===== config.mk =====
export PLATFORM = ihp-sg13g2
export DESIGN_NAME = div_unit
export DESIGN_NICKNAME = d
export VERILOG_FILES = /design/src/rtl/div_unit.sv
export SDC_FILE = /design/constraint.sdc
export NUM_CORES = 1
export LEC_CHECK = 0
export ABC_AREA = 1
export BUFFER_PORTS_ARGS = -buffer_cell sg13g2_buf_2
export CAP_MARGIN = 20
export CORE_UTILIZATION = 40
export DETAILED_ROUTE_END_ITERATION = 7
export SLEW_MARGIN = 20
export SYNTH_ARGS = -nofsm -noshare
export SYNTH_HDL_FRONTEND = slang
export SYNTH_SLANG_ARGS = --single-unit

===== constraint.sdc =====
create_clock -name clk -period 10.4 [get_ports clk]
set_input_delay 2.08 -clock clk [delete_from_list [all_inputs] [get_ports clk]]
set_output_delay 2.08 -clock clk [all_outputs]
set_load 0.02 [all_outputs]

===== src/rtl/div_unit.sv =====
// Multi-cycle RV32M divider (DIV/DIVU/REM/REMU) for the EX stage.
// Radix-2 restoring, one quotient bit per clock; divide-by-zero and signed overflow resolve in one cycle.
//
// state | meaning
// IDLE  | waiting for an un-annulled start_i; operands captured on start
// BUSY  | one restoring iteration per cycle, DATA_W iterations total
// DONE  | result_o valid, ready_o pulses unless annulled; always returns to IDLE
module div_unit #(
    parameter int DATA_W = 32,
    parameter int CNT_W  = 6
) (
    input  logic              clk,
    input  logic              rst,
    input  logic              start_i,
    input  logic              signed_i,
    input  logic              rem_i,
    input  logic              annul_i,
    input  logic [DATA_W-1:0] dividend_i,
    input  logic [DATA_W-1:0] divisor_i,
    output logic [DATA_W-1:0] result_o,
    output logic              ready_o,
    output logic              stallreq_o
);

    typedef enum logic [1:0] {IDLE, BUSY, DONE} state_t;

    localparam logic [DATA_W-1:0] MIN_NEG = {1'b1, {(DATA_W-1){1'b0}}};
    localparam logic [CNT_W-1:0]  LAST    = CNT_W'(DATA_W-1);

    state_t            state;
    logic [CNT_W-1:0]  cnt;
    logic [DATA_W-1:0] quo;
    logic [DATA_W-1:0] rem;
    logic [DATA_W-1:0] dvs;
    logic              neg_q;
    logic              neg_r;
    logic              rem_sel;

    logic              start_ok;
    logic              div_zero;
    logic              overflow;
    logic [DATA_W-1:0] dvd_mag;
    logic [DATA_W-1:0] dvs_mag;
    logic [DATA_W:0]   shifted;
    logic [DATA_W:0]   diff;
    logic              no_borrow;
    logic [DATA_W-1:0] quo_nxt;
    logic [DATA_W-1:0] rem_nxt;
    logic [DATA_W-1:0] quo_fix;
    logic [DATA_W-1:0] rem_fix;

    always_comb begin
        start_ok  = start_i & ~annul_i;
        div_zero  = (divisor_i == '0);
        overflow  = signed_i && (dividend_i == MIN_NEG) && (divisor_i == '1);
        // Negating MIN_NEG wraps to itself, which is the correct unsigned magnitude.
        dvd_mag   = (signed_i && dividend_i[DATA_W-1]) ? -dividend_i : dividend_i;
        dvs_mag   = (signed_i && divisor_i[DATA_W-1])  ? -divisor_i  : divisor_i;

        // One extra bit keeps the trial subtract exact for divisor magnitudes >= 2^(DATA_W-1).
        shifted   = {rem, quo[DATA_W-1]};
        diff      = shifted - {1'b0, dvs};
        no_borrow = ~diff[DATA_W];
        quo_nxt   = {quo[DATA_W-2:0], no_borrow};
        rem_nxt   = no_borrow ? diff[DATA_W-1:0] : shifted[DATA_W-1:0];
        quo_fix   = neg_q ? -quo_nxt : quo_nxt;
        rem_fix   = neg_r ? -rem_nxt : rem_nxt;

        stallreq_o = rst & (((state == IDLE) & start_ok) | ((state == BUSY) & ~annul_i));
        ready_o    = (state == DONE) & ~annul_i;
    end

    always_ff @(posedge clk or negedge rst) begin
        if (!rst) begin
            state    <= IDLE;
            cnt      <= '0;
            quo      <= '0;
            rem      <= '0;
            dvs      <= '0;
            neg_q    <= 1'b0;
            neg_r    <= 1'b0;
            rem_sel  <= 1'b0;
            result_o <= '0;
        end else begin
            case (state)
                IDLE: begin
                    if (start_ok) begin
                        neg_q   <= signed_i & (dividend_i[DATA_W-1] ^ divisor_i[DATA_W-1]);
                        neg_r   <= signed_i & dividend_i[DATA_W-1];
                        rem_sel <= rem_i;
                        dvs     <= dvs_mag;
                        quo     <= dvd_mag;
                        rem     <= '0;
                        cnt     <= '0;
                        if (div_zero) begin
                            result_o <= rem_i ? dividend_i : '1;
                            state    <= DONE;
                        end else if (overflow) begin
                            result_o <= rem_i ? '0 : MIN_NEG;
                            state    <= DONE;
                        end else begin
                            state <= BUSY;
                        end
                    end
                end
                BUSY: begin
                    if (annul_i) begin
                        state <= IDLE;
                    end else begin
                        quo <= quo_nxt;
                        rem <= rem_nxt;
                        cnt <= cnt + CNT_W'(1);
                        if (cnt == LAST) begin
                            result_o <= rem_sel ? rem_fix : quo_fix;
                            state    <= DONE;
                        end
                    end
                end
                DONE:    state <= IDLE;
                default: state <= IDLE;
            endcase
        end
    end

endmodule


# Yosys cells after proc, flatten, opt, wreduce, memory -nomap -nowiden
# Index checks and enable logic that the tools add are counted.
# totals
register_bits,139
in_bits,70
out_inout_bits,34
wordCells,76
# op_classes
addsub,6
eq_ne,10
mux,29
bitwise_logic,11
reduce_logical,11
# ops
operator,n
$mux 32,17
$pmux 32 s2,3
$neg 32->32,4
$eq 32x32->1 const B,2
$sub 33x32->33,1
$logic_not 32->1,1
$mux 6,2
$pmux 6 s2,1
$mux 2,5
$and 1x1->1,7
$add 6x1->6 const B,1
$eq 6x5->1 const B,1
$reduce_and 5->1,1
$logic_and 1x1->1,4
$ne 2x2->1 const B,2
$pmux 2 s2,1
$reduce_and 2->1,2
$ne 3x2->1 const B,1
$ne 3x3->1 const B,1
$reduce_and 3->1,1
$eq 2x1->1 const B,1
$eq 2x2->1 const B,1
$logic_not 2->1,1
$ne 2x1->1 const B,1
4 further kinds,5

# Depth between registers and ports, before layout
# Gate-level depths: netlist (run 1).
# depth
depth_word,8
mapped_depth,51
depth_no_buf,50

# Worst setup path before layout (run 1)
# OpenSTA, ideal clock, no wires.
# synth_timing
path_kind,input to register
startpoint,in divisor_i[0]
endpoint,reg result_o[0]
setup_ns,0.127
arrival_ns,5.266
t_required_ns,10.273
path_slack_ns,5.007
stages,36
n_path_buf,2
cell_sequence,inv_1 -> nand3b_1 -> nand2b_1 -> nor3_1 -> nand3b_1 -> nand2b_1 -> nor2_1 -> inv_1 -> nor3_1 -> nand2b_1 -> nor2_1 -> inv_1 -> nor2_1 -> inv_1 -> nor3_1 -> nand2b_1 -> nor2_1 -> inv_1 -> nor2_1 -> inv_1 -> nor3_1 -> nand2b_1 -> nor2_1 -> inv_1 -> nor2_1 -> inv_1 -> nor3_1 -> nand2b_1 -> nor2_1 -> nand2b_1 -> nor3_1 -> nand3b_1 -> nand2_1 -> buf_1 -> buf_1 -> a22oi_1
# synth_rtl
element,line,source
start: declaration,19,"input logic [DATA_W-1:0] divisor_i,"
end signal: assignment,96,result_o <= rem_i ? dividend_i : '1;
end signal: assignment,99,result_o <= rem_i ? '0 : MIN_NEG;
end signal: assignment,114,result_o <= rem_sel ? rem_fix : quo_fix;
end: declaration,20,"output logic [DATA_W-1:0] result_o,"

==> results of run 1 <==
[cell families after synthesis]
kind of cell | count (synthesis) | share of synthesized area
AOI/OAI and AO/OA | 428 | 0.209
xor gates and xnor gates | 100 | 0.0753
DFF | 139 | 0.353
and+or+nand+nor | 619 | 0.269
buffers and inverters | 273 | 0.0941
[power by group through the flow]
stage | clock [mW] | combinational (mW) | sequential, mW
2_1_floorplan | 0 | 1.16 | 1.19
3_3_place_gp | 0 | 1.52 | 1.19
3_5_place_dp | 0 | 1.55 | 1.20
4_1_cts | 0.668 | 1.55 | 1.19
5_1_grt | 0.697 | 1.75 | 1.21
6_report | 0.666 | 1.56 | 1.19
[worst max-delay path, delay by kind of cell]
kind,cells,cell delay (ps)
compound gates,1,110
buf+inv,12,1010
simple gates,25,3170
[metrics by stage]
stage	total power, mW	area [µm²]	cells	worst slack, ps
floorplan	2.35	19300	1559	5010
global placement	2.71	20400	1709	4080
detailed placement	2.74	20400	1709	3950
CTS	3.41	21900	1769	4330
global route	3.66	21900	1769	3680
finish	3.41	21900	1769	4250
[final cells by class]
| cell class | count | area, µm² | area share |
|---|---|---|---|
| sequential | 139 | 6810 | 0.311 |
| clock buffer | 49 | 1500 | 0.0686 |
| timing repair buffer | 225 | 1820 | 0.0830 |
| multi-input combinational | 1147 | 10700 | 0.486 |
| clock inverter | 11 | 59.9 | 0.00273 |
| inverter | 198 | 1090 | 0.0495 |
[layer usage]
layer	GRT usage	vias up	routed length [µm]	part of all wire
Metal1	-	5623	-	-
Metal2	0.224	4968	22900	0.51
Metal3	0.146	252	19900	0.45
Metal4	0.00227	2	1690	0.038
Metal5	0	-	27	0.00061
[worst paths after layout]
kind	from	to	slack, ps
min in group asynchronous	rst	result_o[11]$_DFFE_PN0P_	1990
max reg2reg	dvs[0]$_DFFE_PN0P_	result_o[28]$_DFFE_PN0P_	4860
max in group asynchronous	rst	dvs[7]$_DFFE_PN0P_	6620
min	cnt[3]$_DFFE_PN0P_	cnt[3]$_DFFE_PN0P_	290
max	divisor_i[0]	result_o[15]$_DFFE_PN0P_	4250
min reg2reg	cnt[3]$_DFFE_PN0P_	cnt[3]$_DFFE_PN0P_	290
[sequential cells by signal (all words and copies together) (netlist names)]
name and count:
cnt 6, dvs 32, neg_q 1, neg_r 1
quo 32, rem 32, rem_sel 1, result_o 32
state 2
[cell usage after synthesis (7+ instances only)]
cell type	n	area (µm²)
nand3b_1	19	241
dfrbpq_1	139	6810
inv_1	194	1060
a22oi_1	30	325
nand4_1	18	196
nor3_1	30	272
nor2_2	7	76.2
and2_1	12	109
nor2b_1	12	109
nor2_1	179	1300
xor2_1	21	305
buf_8	10	236
nand2b_1	47	426
nand3_1	64	581
xnor2_1	79	1150
buf_1	62	450
o21ai_1	204	1850
nand2_1	189	1370
a21o_1	17	216
nand2_2	25	272
a21oi_1	173	1570
==> results by group, run 1 <==
Clocking
  • H-tree depth: 5
  • Num CTS Buffers: 49
  • Clk Latency, worst-skew pair: 370 ps
  • Root buffer cell: buf_8
  • CTS tree: done
  • CTS sink count: 139
  • Cts hold-fix bufs: 0
  • CTS-repair resized insts: 0
  • Worst-path clk slew: 20 ps
  • Max Root-Sink Buffers: 3
  • Post-CTS setup repair buffer count: 0

Floorplanning
  • Die width: 255 µm
  • Io pins: 104
  • Starting density of the core: 0.409
  • Die ar.: 64,800 µm²
  • Rows: 57
  • Die Y: 255 µm
  • # Taps: 0
  • Core area: 47,200 µm²

Yosys
  • Yosys warns: 1
  • Synth Area per Inst: 12.4 µm²
  • Post-Syn Nets: 1,629
  • Seq/Total Area, Yosys: 0.353
  • Synth Cell Area: 19,300 µm²
  • FF+latch count, synth: 139
  • Post-Synthesis Cells: 1,559
  • Yosys cell types: 32
  • Top_reg_cell synth: dfrbpq_1

Setup path
  • Data required time of the critical path: 10,630 ps
  • Setup crit end kind: flop
  • Slowest stage delay, CP: 330 ps
  • Kind of critical path: primary input to flop
  • WP data arrival: 6380 ps
  • Startpoint types: primary input
  • Max FO, Critical Path: 8
  • Critical path's slowest cell: nor3_1
  • R2R depth: 46

Power
  • Lkg Pwr: 1670 nW
  • Combinational cell fraction of total power: 0.456
  • Internal cell power: 2.07 mW
  • Net Switching: 1.34 mW
  • Peak supply drop: 5650 µV
  • P per Cell Area: 156 nW/µm²
  • Clock network fraction of total power: 0.195
  • Sw frac: 0.392
  • Sequential power share: 0.349

Detailed routing
  • Via density: 6.13
  • Routed wire length: 44.6 mm
  • Total iterations of the first detailed-routing run: 5
  • Avg WL per Cell: 25.2 µm
  • DR vias: 10,800
  • Antenna Violating Nets Remaining: 0
  • DRT iter0 DRCs: 601
  • Drc violations: 0

Min path
  • Hold Path Class: flop to flop
  • Worst hold stages: 2

Timing
  • Max frequency: 0.163 GHz
  • Fin crit period: 6150 ps
  • Setup TNS: 0 ps
  • RSZ-0062 raised after global routing: false
  • Fraction of the cycle the final worst path needs: 0.591
  • Hold Fails Final Rpt: 0
  • Fin Clk Skew: 6.79 ps
  • Max-fanout violation count: 1
  • Slew @ Worst Pin: 495 ps
  • Slew HR: 0.802
  • Final Max Slew Viols: 0
  • Worst hold slack: 286 ps
  • Setup-failing EPs final: 0

Global routing
  • First-pass GRT wire length: 70.1 mm
  • Grt ovf: 0
  • GRT Overall Usage: 0.0910
  • Largest net degree at the start of global routing: 17
  • Initial antenna violation count: 0
  • Vias in the first global route: 10,800

Status
  • Failing checks: max-fanout violations
  • Outcome: complete, but fails checks

Placed design
  • Routability cong.: 0.501
  • Port Buffers: 103
  • Post-DP HPWL: 36.1 mm

Job
  • Max Cap Viol: 0

Finish
  • P&R area growth vs syn: 13.8%
  • Core Util, Final: 0.465
  • Final nets: 1,830
  • Most common cell after layout, fill and taps aside: inv_1
  • Layout cell share with drive strength beyond 1: 0.111
  • Most frequent cells in the layout: inv_1 (205), o21ai_1 (204), nand2_1 (189)
  • Fillers: 2,963
  • Ant diodes: 0
Note: power is estimated with default switching activity, not from simulation.
==> inputs of run 2 (changes only) <==
==> constraint.sdc (replaced) <==
create_clock -name clk -period 6 [get_ports clk]
set_input_delay 1.2 -clock clk [delete_from_list [all_inputs] [get_ports clk]]
set_output_delay 1.2 -clock clk [all_outputs]
set_load 0.02 [all_outputs]
==> run 2 against run 1 <==
Net effect:
- power increased by 73%
- routed wire length increased by 0.23%
- flip-flop and latch count unchanged
- the run still ends with max-fanout violations unresolved
- non-clock buffer count decreased by 1
- die area unchanged
- worst hold slack improved by 1.2 ps
- sequential power increased by 73%
- highest routed layer unchanged
- global-route usage about the same
- combinational power increased by 72%
- critical path depth increased by 1
- largest power group unchanged
- via count about the same
==> results by group, run 2 (same netlist as run 1, synthesis figures left out) <==
Status
  • Outcome: complete, but fails checks
  • Failing checks: max-fanout violations

Detailed routing
  • Avg WL per Cell: 25.3 µm
  • Drc violations: 0
  • DR vias: 10,900
  • Top layer reached by signal wires: Metal5
  • Routed wire length: 44.7 mm
  • Metal3 wire len: 20.0 mm
  • DRT iter0 DRCs: 548
  • DR WL Metal4: 1.88 mm
  • Metal2 wire length: 22.8 mm
  • Antenna Violating Nets Remaining: 0
  • Total iterations of the first detailed-routing run: 5
  • Via density: 6.14

Finish
  • Most frequent cells in the layout: inv_1 (205), o21ai_1 (204), nand2_1 (188)
  • Layout cell share with drive strength beyond 1: 0.115
  • Ant diodes: 0
  • P&R area growth vs syn: 13.9%
  • Fillers: 2,951
  • Final nets: 1,829
  • Most common cell after layout, fill and taps aside: inv_1

Setup path
  • R2R Setup Slk: 790 ps
  • Startpoint types: primary input
  • Data required time of the critical path: 6240 ps
  • Critical path's slowest cell: nor3_1
  • WP data arrival: 5660 ps
  • Kind of critical path: primary input to flop
  • Max FO, Critical Path: 8
  • Slowest stage delay, CP: 210 ps
  • Setup crit end kind: flop

Timing
  • Fin Clk Skew: 5.23 ps
  • Slew HR: 0.860
  • Setup-failing EPs final: 0
  • Fin crit period: 5420 ps
  • Max frequency: 0.185 GHz
  • Final Max Slew Viols: 0
  • Fraction of the cycle the final worst path needs: 0.903
  • Hold Fails Final Rpt: 0
  • Slew @ Worst Pin: 350 ps
  • Max-fanout violation count: 1
  • RSZ-0062 raised after global routing: false
  • Setup TNS: 0 ps

Power
  • Total power: 5.91 mW
  • Peak supply drop: 11,000 µV
  • P per Cell Area: 269 nW/µm²
  • Lkg Pwr: 1680 nW

Placed design
  • Post-DP HPWL: 35.8 mm
  • Routability cong.: 0.505
  • Port Buffers: 103

Clocking
  • Clk Latency, worst-skew pair: 370 ps
  • Worst-path clk slew: 20 ps
  • CTS-repair resized insts: 0
  • CTS sink count: 139
  • Num CTS Buffers: 49
  • Max Root-Sink Buffers: 3
  • Post-CTS setup repair buffer count: 0
  • Cts hold-fix bufs: 0
  • CTS tree: done
  • Root buffer cell: buf_8
  • H-tree depth: 5

Global routing
  • Initial antenna violation count: 0
  • Vias in the first global route: 10,900
  • GRT Overall Usage: 0.0911
  • Grt ovf: 0
  • First-pass GRT wire length: 70.3 mm
  • Largest net degree at the start of global routing: 17

Floorplanning
  • Core area: 47,200 µm²
  • Io pins: 104
  • Starting density of the core: 0.409
  • Die Y: 255 µm
  • Rows: 57
  • Die width: 255 µm
  • Die ar.: 64,800 µm²
  • # Taps: 0

Min path
  • Hold Path Class: flop to flop

Job
  • Max Cap Viol: 0
==> run 2: worst max-delay path, delay by kind of cell <==
family	cells	cell delay, ps
AO/OA/AOI/OAI	1	80
buffers and inverters	12	910
AND/OR/NAND/NOR	26	3490
==> run 2: where the power goes <==
part	total [mW]	switching (mW)	internal (mW)
Sequential	2.06	0.210	1.85
Combinational	2.69	1.74	0.952
Clock	1.15	0.357	0.796
==> run 2: through the flow <==
stage	hold WS, ps	instances	cell area (µm²)	worst slack [ps]	util
2_1_floorplan	262	1559	19300	1490	-
6_report	288	1768	22000	584	0.466
5_1_grt	304	1768	22000	47.8	0.466
3_5_place_dp	281	1708	20400	3.49	0.432
4_1_cts	288	1768	21900	393	0.465
3_3_place_gp	280	1708	20400	78.7	0.432
==> run 2: path summary, 6_finish.rpt <==
path | from | to | cells after the start
max | dividend_i[0] | result_o[1]$_DFFE_PN0P_ | 39
min | result_o[22]$_DFFE_PN0P_ | result_o[22]$_DFFE_PN0P_ | 2
max reg2reg | dvs[0]$_DFFE_PN0P_ | result_o[27]$_DFFE_PN0P_ | 46
min reg2reg | result_o[22]$_DFFE_PN0P_ | result_o[22]$_DFFE_PN0P_ | 2
max in group asynchronous | rst | dvs[6]$_DFFE_PN0P_ | 7
min in group asynchronous | rst | result_o[27]$_DFFE_PN0P_ | 2
==> run 2: layout make-up <==
class	count	area, µm²	share of cell area
multi-input combinational	1147	10700	0.486
sequential	139	6810	0.310
timing repair buffer	224	1830	0.0834
clock buffer	49	1500	0.0685
inverter	198	1090	0.0494
clock inverter	11	59.9	0.00273
==> run 2: routing by layer <==
| layer | vias to the layer above | GRT usage |
|---|---|---|
| Metal5 | - | 0 |
| Metal3 | 268 | 0.147 |
| Metal4 | 2 | 0.00301 |
| Metal2 | 4946 | 0.222 |
| Metal1 | 5634 | - |
==> inputs of run 3 (changes only) <==
==> constraint.sdc (replaced) <==
create_clock -name clk -period 5.4 [get_ports clk]
set_input_delay 1.08 -clock clk [delete_from_list [all_inputs] [get_ports clk]]
set_output_delay 1.08 -clock clk [all_outputs]
set_load 0.02 [all_outputs]
==> run 3 against run 2 <==
Net effect:
- the flow still finishes with violations (max-fanout violations)
- via count decreased by 0.44%
- power increased by 12%
- routed wire length increased by 0.52%
- sequential power increased by 11%
- cell count increased by 0.68%
- clock skew about the same
- sequential share of layout area decreased by 0.17 points
- critical path type is now flop to flop
==> results by group, run 3 (same netlist as run 1, synthesis figures left out) <==
Status
  • Outcome: complete, but fails checks
  • Failing checks: max-fanout violations

Detailed routing
  • Total iterations of the first detailed-routing run: 5
  • Via density: 6.07
  • DRT iter0 DRCs: 562
  • Avg WL per Cell: 25.2 µm
  • Drc violations: 0
  • Antenna Violating Nets Remaining: 0
  • Routed wire length: 44.9 mm
  • DR vias: 10,800

Setup path
  • RR Startpoint: dvs[0]$_DFFE_PN0P_
  • R2R Setup Slk: 520 ps
  • R2R depth: 48
  • Worst r2r dst: result_o[29]$_DFFE_PN0P_
  • Max FO, Critical Path: 8
  • WP data arrival: 5130 ps
  • Slowest stage delay, CP: 230 ps
  • Setup crit end kind: flop
  • Kind of critical path: flop to flop
  • Critical Path Start: dvs[0]$_DFFE_PN0P_
  • Worst path most repeated cell: nand2_2
  • Startpoint types: flop
  • Critical path's slowest cell: dfrbpq_1
  • Data required time of the critical path: 5650 ps

Finish
  • Core Util, Final: 0.468
  • Layout cell share with drive strength beyond 1: 0.119
  • Ant diodes: 0
  • Fin area: 22,100 µm²
  • P&R area growth vs syn: 14.5%
  • Final nets: 1,841
  • Most common cell after layout, fill and taps aside: inv_1
  • Most frequent cells in the layout: inv_1 (205), o21ai_1 (204), nand2_1 (187)

Power
  • P per Cell Area: 300 nW/µm²
  • Peak supply drop: 15,300 µV
  • Total power: 6.63 mW
  • Lkg Pwr: 1670 nW

Timing
  • Hold Fails Final Rpt: 0
  • Final Max Slew Viols: 0
  • Max-fanout violation count: 1
  • Setup TNS: 0 ps
  • Fin Clk Skew: 5.51 ps
  • Slew HR: 0.775
  • Fraction of the cycle the final worst path needs: 0.903
  • Setup-failing EPs final: 0
  • Max frequency: 0.205 GHz
  • Slew @ Worst Pin: 564 ps
  • Worst setup margin: 521 ps
  • Fin crit period: 4880 ps

Placed design
  • Port Buffers: 103
  • Dpl cell area: 20,400 µm²
  • Pre-CTS setup slack: 141 ps
  • Routability cong.: 0.509
  • Post-DP HPWL: 35.9 mm

Global routing
  • Vias in the first global route: 11,000
  • Largest net degree at the start of global routing: 17
  • Initial antenna violation count: 0
  • Grt ovf: 0
  • GRT Overall Usage: 0.0916
  • First-pass GRT wire length: 70.8 mm

Min path
  • Hold_sp: result_o[22]$_DFFE_PN0P_
  • Hold Path Class: flop to flop
  • Worst hold stages: 2
  • Worst Hold Path EP: result_o[22]$_DFFE_PN0P_

Job
  • Max Cap Viol: 0

Clocking
  • Root buffer cell: buf_8
  • H-tree depth: 5
  • Clk Latency, worst-skew pair: 370 ps
  • Num CTS Buffers: 49
  • CTS tree: done
  • CTS sink count: 139
  • Worst-path clk slew: 30 ps
  • Max Root-Sink Buffers: 3

Floorplanning
  • Die Y: 255 µm
  • Die width: 255 µm
  • Core area: 47,200 µm²
  • Starting density of the core: 0.409
  • Die ar.: 64,800 µm²
  • Io pins: 104
  • Rows: 57
  • # Taps: 0
## run 3: routing by layer
metal   wire length (µm)  vias to the layer above  global-route usage  share of wire
Metal3             20000                      208               0.147           0.45
Metal2             23300                     4947               0.223           0.52
Metal1                 -                     5647                   -              -
Metal5                 0                        -                   0              0
Metal4              1560                        0             0.00354          0.035
## run 3: critical path, delay by kind of cell, from the launching register on
kind	cells	cell delay, ps
xor gates and xnor gates	1	100
DFF	1	230
AOI/OAI and AO/OA	4	480
and+or+nand+nor	41	3740
buffers and inverters	2	200
## run 3: through the flow
stage               hold slack (ps)  instances
detailed placement              284       1713
floorplan                       262       1559
global placement                272       1713
CTS                             291       1773
global route                    304       1780
finish                          288       1780
## run 3: worst max-delay path by stage
stage	depth (start not counted)	end	slack (ps)
6_report	48	result_o[29]$_DFFE_PN0P_	520
5_1_grt	46	result_o[26]$_DFFE_PN0P_	-20
4_1_cts	44	result_o[26]$_DFFE_PN0P_	300
3_5_place_dp	38	result_o[4]$_DFFE_PN0P_	140
3_3_place_gp	38	result_o[20]$_DFFE_PN0P_	250
2_1_floorplan	36	result_o[0]$_DFFE_PN0P_	1010
## run 3: repair_timing
item	in CTS	in global routing
hold buffers	0	0
hold endpoints to repair	0	0
endpoints found under the setup margin	0	29
setup buffers	0	7
gates resized for setup	0	5
## run 3: layout make-up
cell class	instances	area (µm²)
Clock buffer	49	1500
Clock inverter	11	59.9
Fill cell	2914	25100
Inverter	198	1090
Multi-Input combinational cell	1147	10700
Sequential cell	139	6810
Timing Repair Buffer	236	1930
## run 3: where the power goes
part           internal (mW)  switching (mW)
combinational           1.09            1.95
clock                  0.884           0.411
sequential              2.06           0.235
total                   4.03            2.60
